===== src/rtl/shift_issue_queue.sv =====
// shift_issue_queue: decodes MIPS R-type shifts into barrel-shifter controls
// and buffers them in a two-entry registered skid queue.
module shift_issue_queue #(
  parameter int CNT_W = 16
) (
  input  logic             clk,
  input  logic             rst,
  input  logic             in_valid,
  output logic             in_ready,
  input  logic [5:0]       in_funct,
  input  logic [31:0]      in_rs,
  input  logic [31:0]      in_rt,
  input  logic [4:0]       in_shamt,
  input  logic [4:0]       in_rd,
  input  logic             flush,
  output logic             out_valid,
  input  logic             out_ready,
  output logic [31:0]      sh_d,
  output logic [4:0]       sh_sa,
  output logic             sh_right,
  output logic             sh_arith,
  output logic [4:0]       out_rd,
  output logic             ill_op,
  output logic [5:0]       ill_funct,
  output logic [CNT_W-1:0] issue_cnt
);

  typedef struct packed {
    logic [31:0] d;
    logic [4:0]  sa;
    logic        right;
    logic        arith;
    logic [4:0]  rd;
  } ent_t;

  ent_t       q [2];
  ent_t       new_e;
  ent_t       head_e;
  logic       head;
  logic       tail;
  logic [1:0] count;
  logic       legal;
  logic       accept;
  logic       push;
  logic       pop;
  logic       ill;
  logic       unused_rs;

  always_comb begin
    legal = 1'b0;
    case (in_funct)
      6'b000000,
      6'b000010,
      6'b000011,
      6'b000100,
      6'b000110,
      6'b000111: legal = 1'b1;
      default:   legal = 1'b0;
    endcase
  end

  assign in_ready  = (count != 2'd2);
  assign out_valid = (count != 2'd0);
  assign accept    = in_valid & in_ready & ~flush;
  assign push      = accept & legal;
  assign ill       = accept & ~legal;
  assign pop       = out_valid & out_ready & ~flush;

  // funct[2] selects the variable (register) shift amount
  always_comb begin
    new_e.d     = in_rt;
    new_e.sa    = in_funct[2] ? in_rs[4:0] : in_shamt;
    new_e.right = in_funct[1];
    new_e.arith = in_funct[0];
    new_e.rd    = in_rd;
  end

  assign unused_rs = ^in_rs[31:5];

  assign head_e   = q[head];
  assign sh_d     = head_e.d;
  assign sh_sa    = head_e.sa;
  assign sh_right = head_e.right;
  assign sh_arith = head_e.arith;
  assign out_rd   = head_e.rd;

  always_ff @(posedge clk or posedge rst) begin
    if (rst) begin
      q[0]      <= '0;
      q[1]      <= '0;
      head      <= 1'b0;
      tail      <= 1'b0;
      count     <= 2'd0;
      ill_op    <= 1'b0;
      ill_funct <= 6'd0;
      issue_cnt <= '0;
    end else begin
      ill_op <= ill;
      if (ill) ill_funct <= in_funct;
      if (pop && issue_cnt != '1)
        issue_cnt <= issue_cnt + CNT_W'(1);
      if (flush) begin
        head  <= 1'b0;
        tail  <= 1'b0;
        count <= 2'd0;
      end else begin
        if (push) begin
          q[tail] <= new_e;
          tail    <= ~tail;
        end
        if (pop) head <= ~head;
        unique case ({push, pop})
          2'b10:   count <= count + 2'd1;
          2'b01:   count <= count - 2'd1;
          default: count <= count;
        endcase
      end
    end
  end

endmodule


===== config.mk =====
export PLATFORM = ihp-sg13g2
export DESIGN_NAME = shift_issue_queue
export DESIGN_NICKNAME = d
export VERILOG_FILES = /design/src/rtl/shift_issue_queue.sv
export SDC_FILE = /design/constraint.sdc
export NUM_CORES = 1
export LEC_CHECK = 0
export ABC_AREA = 1
export BUFFER_PORTS_ARGS = -buffer_cell sg13g2_buf_1
export CORE_UTILIZATION = 38
export CTS_CLUSTER_SIZE = 6
export DETAILED_ROUTE_END_ITERATION = 10
export HOLD_SLACK_MARGIN = 0.15
export MAX_ROUTING_LAYER = Metal4
export PLACE_DENSITY = 0.63
export REMOVE_ABC_BUFFERS = 1
export SLEW_MARGIN = 20
export SYNTH_ARGS = -nofsm -noshare
export SYNTH_HDL_FRONTEND = slang
export SYNTH_SLANG_ARGS = --single-unit

===== constraint.sdc =====
create_clock -name clk -period 3.1 [get_ports clk]
set_input_delay 0.465 -clock clk [delete_from_list [all_inputs] [get_ports clk]]
set_output_delay 0.465 -clock clk [all_outputs]
set_load 0.01 [all_outputs]

# After elaboration in Yosys (flattened, before gate mapping)
# Index checks and enable logic that the tools add are counted.
[op_classes]
addsub = 3
n_mul = 0
div = 0
n_lt_le_gt_ge = 3
n_eq_ne = 9
n_shift = 0
n_mux = 14
n_bitwise = 12
reduce_logical = 9
[op_table]
columns = ["op", "count"]
rows = [
  ["$mux W44", 4],
  ["$bwmux W88", 1],
  ["$demux W44 S1", 1],
  ["$eq A6 B3 Y1 const B", 3],
  ["$add A16 B1 Y16 const B", 1],
  ["$ne A16 B16 Y1 const B", 1],
  ["$eq A6 B2 Y1 const B", 2],
  ["$and A1 B1 Y1", 6],
  ["$logic_not A6 Y1", 1],
  ["$reduce_bool A2 Y1", 3],
  ["$reduce_or A6 Y1", 1],
  ["$mux W1", 5],
  ["$mux W5", 1],
  ["$ge A2 B2 Y1 const B", 2],
  ["$not A1 Y1", 4],
  ["$not A1 Y2", 2],
  ["$pmux W2 S2", 1],
  ["$reduce_bool A3 Y1", 1],
  ["$add A2 B1 Y2 const B", 1],
  ["$eq A2 B1 Y1 const B", 1],
  ["$eq A2 B2 Y1 const B", 1],
  ["$logic_and A1 B1 Y1", 2],
  ["$lt A2 B1 Y1 const B", 1],
  ["$mux W2", 1],
  ["other kinds (3)", 3],
]
[totals]
register_bits = 115
latchBits = 0
ramBits = 0
mem_bits_ro = 0
input_bits = 85
wordCells = 66
n_memories = 0

# Depth between registers and ports, before layout
[depth]
word_depth = 7
ltp_mapped = 12

# Worst setup path after synthesis
# OpenSTA, ideal clock, no wires.
[synth_path]
kind = "flip-flop to flip-flop"
from = "register issue_cnt[0]"
to = "register issue_cnt[4]"
setup_ps = 119
t_arrival_ps = 1512
path_slack_ps = 1470
stages_incl_launch_ff = 13
n_path_buf = 2
period_less_slack_ps = 1630
path_cell_list = "dfrbpq_1 nand2_2 nor3_2 nand4_1 nor3_2 nand3_1 nor3_2 nand3_1 buf_4 nand2_2 buf_8 nand2_2 nand2_2"
[synth_via]
elab_chain_len = 2
[synth_rtl]
columns = ["element", "line", "text"]
rows = [
  ["start: declaration", "25", "output logic [CNT_W-1:0] issue_cnt"],
  ["start signal: assignment", "101", "issue_cnt <= issue_cnt + CNT_W'(1);"],
  ["parallel branches: the longest is 2 deep, another holds $add A16 B1 Y16", "n/a", ""],
]
# Several ways; the timed one is not identified.
# A chain may end at the register's enable or synchronous reset.

# Worst setup path after layout
[layout_path]
from = "register issue_cnt[0]"
to = "register issue_cnt[7]"
# Same word-level chain as after synthesis.

==> flow_summary.yaml <==
status:
  status: "finished, violations left"
  violations: "max-fanout violations"
final_layout:
  multiInputGateArea_um2: 3450
  fillers: 1418
  final_common_cell: "buf_1"
  area_growth_pct: 27.9
  nets: 839
  layout-drive-gt1-share_pct: 10.7
  final_area_um2: 12400
  ff_latch_area_um2: 5630
  diodes: 0
  final_cells: 765
  finish.utilization_pct: 50.2
  mostFrequentLayoutCells: "180 x buf_1, 115 x dfrbpq_1, 107 x nand2_1, 93 x o21ai_1, 77 x inv_1"
critical_path:
  r2r_start: "issue_cnt[0]$_DFFE_PP0P_"
  setup.worst_path.class: "reg2reg"
  crit_path_start: "issue_cnt[0]$_DFFE_PP0P_"
  critPathMaxFanout: 8
  arrival_ns: 2.63
  start_kind: "flip-flop"
  worstSetupEndpointType: "flip-flop"
  crit_required_ns: 3.35
yosys:
  synth_seq_cells: 115
  yosysWarnings: 1
  synth_top_area_cell: "dfrbpq_1"
  yosysSeqAreaShare_pct: 58.2
  syn_avg_cell_area_um2: 17.7
  synth.area.top_cells: "dfrbpq_1 58%, mux2_1 9.9%, o21ai_1 8.7%, nand2_1 8.0%, inv_1 3.6%"
  yosysUniqueCellTypes: 21
  synth_cells: 548
  syn_area_um2: 9690
  yosysTopAreaCellShare_pct: 58.2
die:
  tap_cells: 0
  row_count: 41
  start_util_pct: 39.2
  die-area_um2: 37900
  die_h_um: 195
  core_area_um2: 24700
  io-pin-count: 154
  die_width_um: 195
timing:
  drv_slew: 0
  period_share_pct: 76.9
  rsz0062_at_grt: "no"
  min_period_ns: 2.38
  skew_ns: 0.00432
  maxSlewHeadroom_pct: 82.7
  drv_fanout: 1
  worst_pin_slew_ns: 0.434
  setup_viol: 0
  fmaxAchievable_mhz: 419
  worst_slack_ns: 0.716
  tns_ns: 0
  hold_viol: 0
cts:
  clk_pin_slew_worst_paths_ns: 0.02
  cts_tree: "built"
  clock_sinks: 115
  ctsHoldBuffers: 0
  cts_setup_buffers: 0
  htreeDepth: 5
  root_buffer: "buf_8"
  cts_resized: 0
  cts_buffer_depth: 3
  numCtsBuffers: 49
  clock_latency_ns: 0.37
routing:
  final_antenna_net_count: 0
  detail_route.wl_per_cell_um: 25.3
  drt-total-wl_mm: 19.4
  drc: 0
  drt_iter0_drc: 171
  dr_total_vias: 4285
  via_per_inst: 5.60
  drtPass1Iterations: 4
place:
  dp_hpwl_mm: 14.6
  gp_congestion: 0.655
  place_area_um2: 10800
  port_buffers: 126
  dp.cells: 703
  dp_slack_ns: 0.738
grt:
  grt_pass1_wl_mm: 30.7
  grt_usage_pct: 9.61
  grt_max_degree: 17
  antenna_found_initial: 0
  grt_pass1_vias: 4691
  grt_overflow: 0
job:
  drv_cap: 0
min_path:
  min-delay-start: "in_rt[4]"
  hp-class: "in2reg"
power:
  peakVddDrop_mv: 4.15
  p_leak_nw: 848
  power_density_nw_per_um2: 440
critical path, cell delays in order (launching register included):
cell	delay [ns]
dfrbpq_1	0.24
nand2_2	0.10
nor3_2	0.18
nand4_1	0.28
nor3_2	0.21
nand3_1	0.23
nor3_2	0.13
nand3_1	0.31
nand2_2	0.20
buf_1	0.26
nand2_1	0.09
nand2_1	0.04
path summary, 6_finish.rpt:
kind | slack [ns] | endpoint | cells past startpoint
min reg2reg | 0.30 | issue_cnt[8]$_DFFE_PP0P_ | 2
min | 0.27 | q[60]$_DFFE_PP0P_ | 3
max in group asynchronous | 1.96 | q[85]$_DFFE_PP0P_ | 5
min in group asynchronous | 0.56 | count[0]$_DFFE_PP0P_ | 3
max | 0.72 | issue_cnt[7]$_DFFE_PP0P_ | 11
max reg2reg | 0.72 | issue_cnt[7]$_DFFE_PP0P_ | 11
stage by stage:
stage / power (mW) / hold slack [ns]
floorplan: 2.99 / 0.282
global placement: 3.31 / 0.286
detailed placement: 3.34 / 0.294
CTS: 5.50 / 0.237
global route: 5.69 / 0.247
finish: 5.45 / 0.273
cell usage after synthesis (all sizes together):
master	n
nor2	16
nor4	1
buf	31
a21oi	7
inv	64
a21o	1
dfrbpq	115
nor2b	7
xnor2	6
o21ai	93
nand4	1
xor2	3
nand2	129
nand3	16
mux2	53
nor3	5
power breakdown:
part | switching (mW) | internal [mW]
clock | 0.609 | 1.54
combinational | 0.485 | 0.322
sequential | 0.0764 | 2.42
total | 1.17 | 4.28
metal layers:
layer	track usage, %	routed length [µm]
Metal2	17.2	10400
Metal3	11.1	8750
Metal4	0.0695	198
Metal5	-	0
sequential cells by signal, indices dropped and copies added (netlist names):
register,count
count,2
head,1
ill_funct,6
ill_op,1
issue_cnt,16
q,88
tail,1
final cells by class:
cell class | count | area share (%)
clock buffers | 49 | 12.1
clock inverters | 13 | 0.571
repair buffers | 186 | 11.1
inverters | 64 | 2.81
flip-flops and latches | 115 | 45.5
multi-input cells | 338 | 27.8
logic make-up after synthesis:
kind of cell	synth area share (%)
AOI/OAI and AO/OA	9.50
and+or+nand+nor	14.8
muxes	9.93
DFF	58.2
xor gates and xnor gates	1.35
buffers and inverters	6.24
No activity file was read; power rests on OpenSTA's default activity.
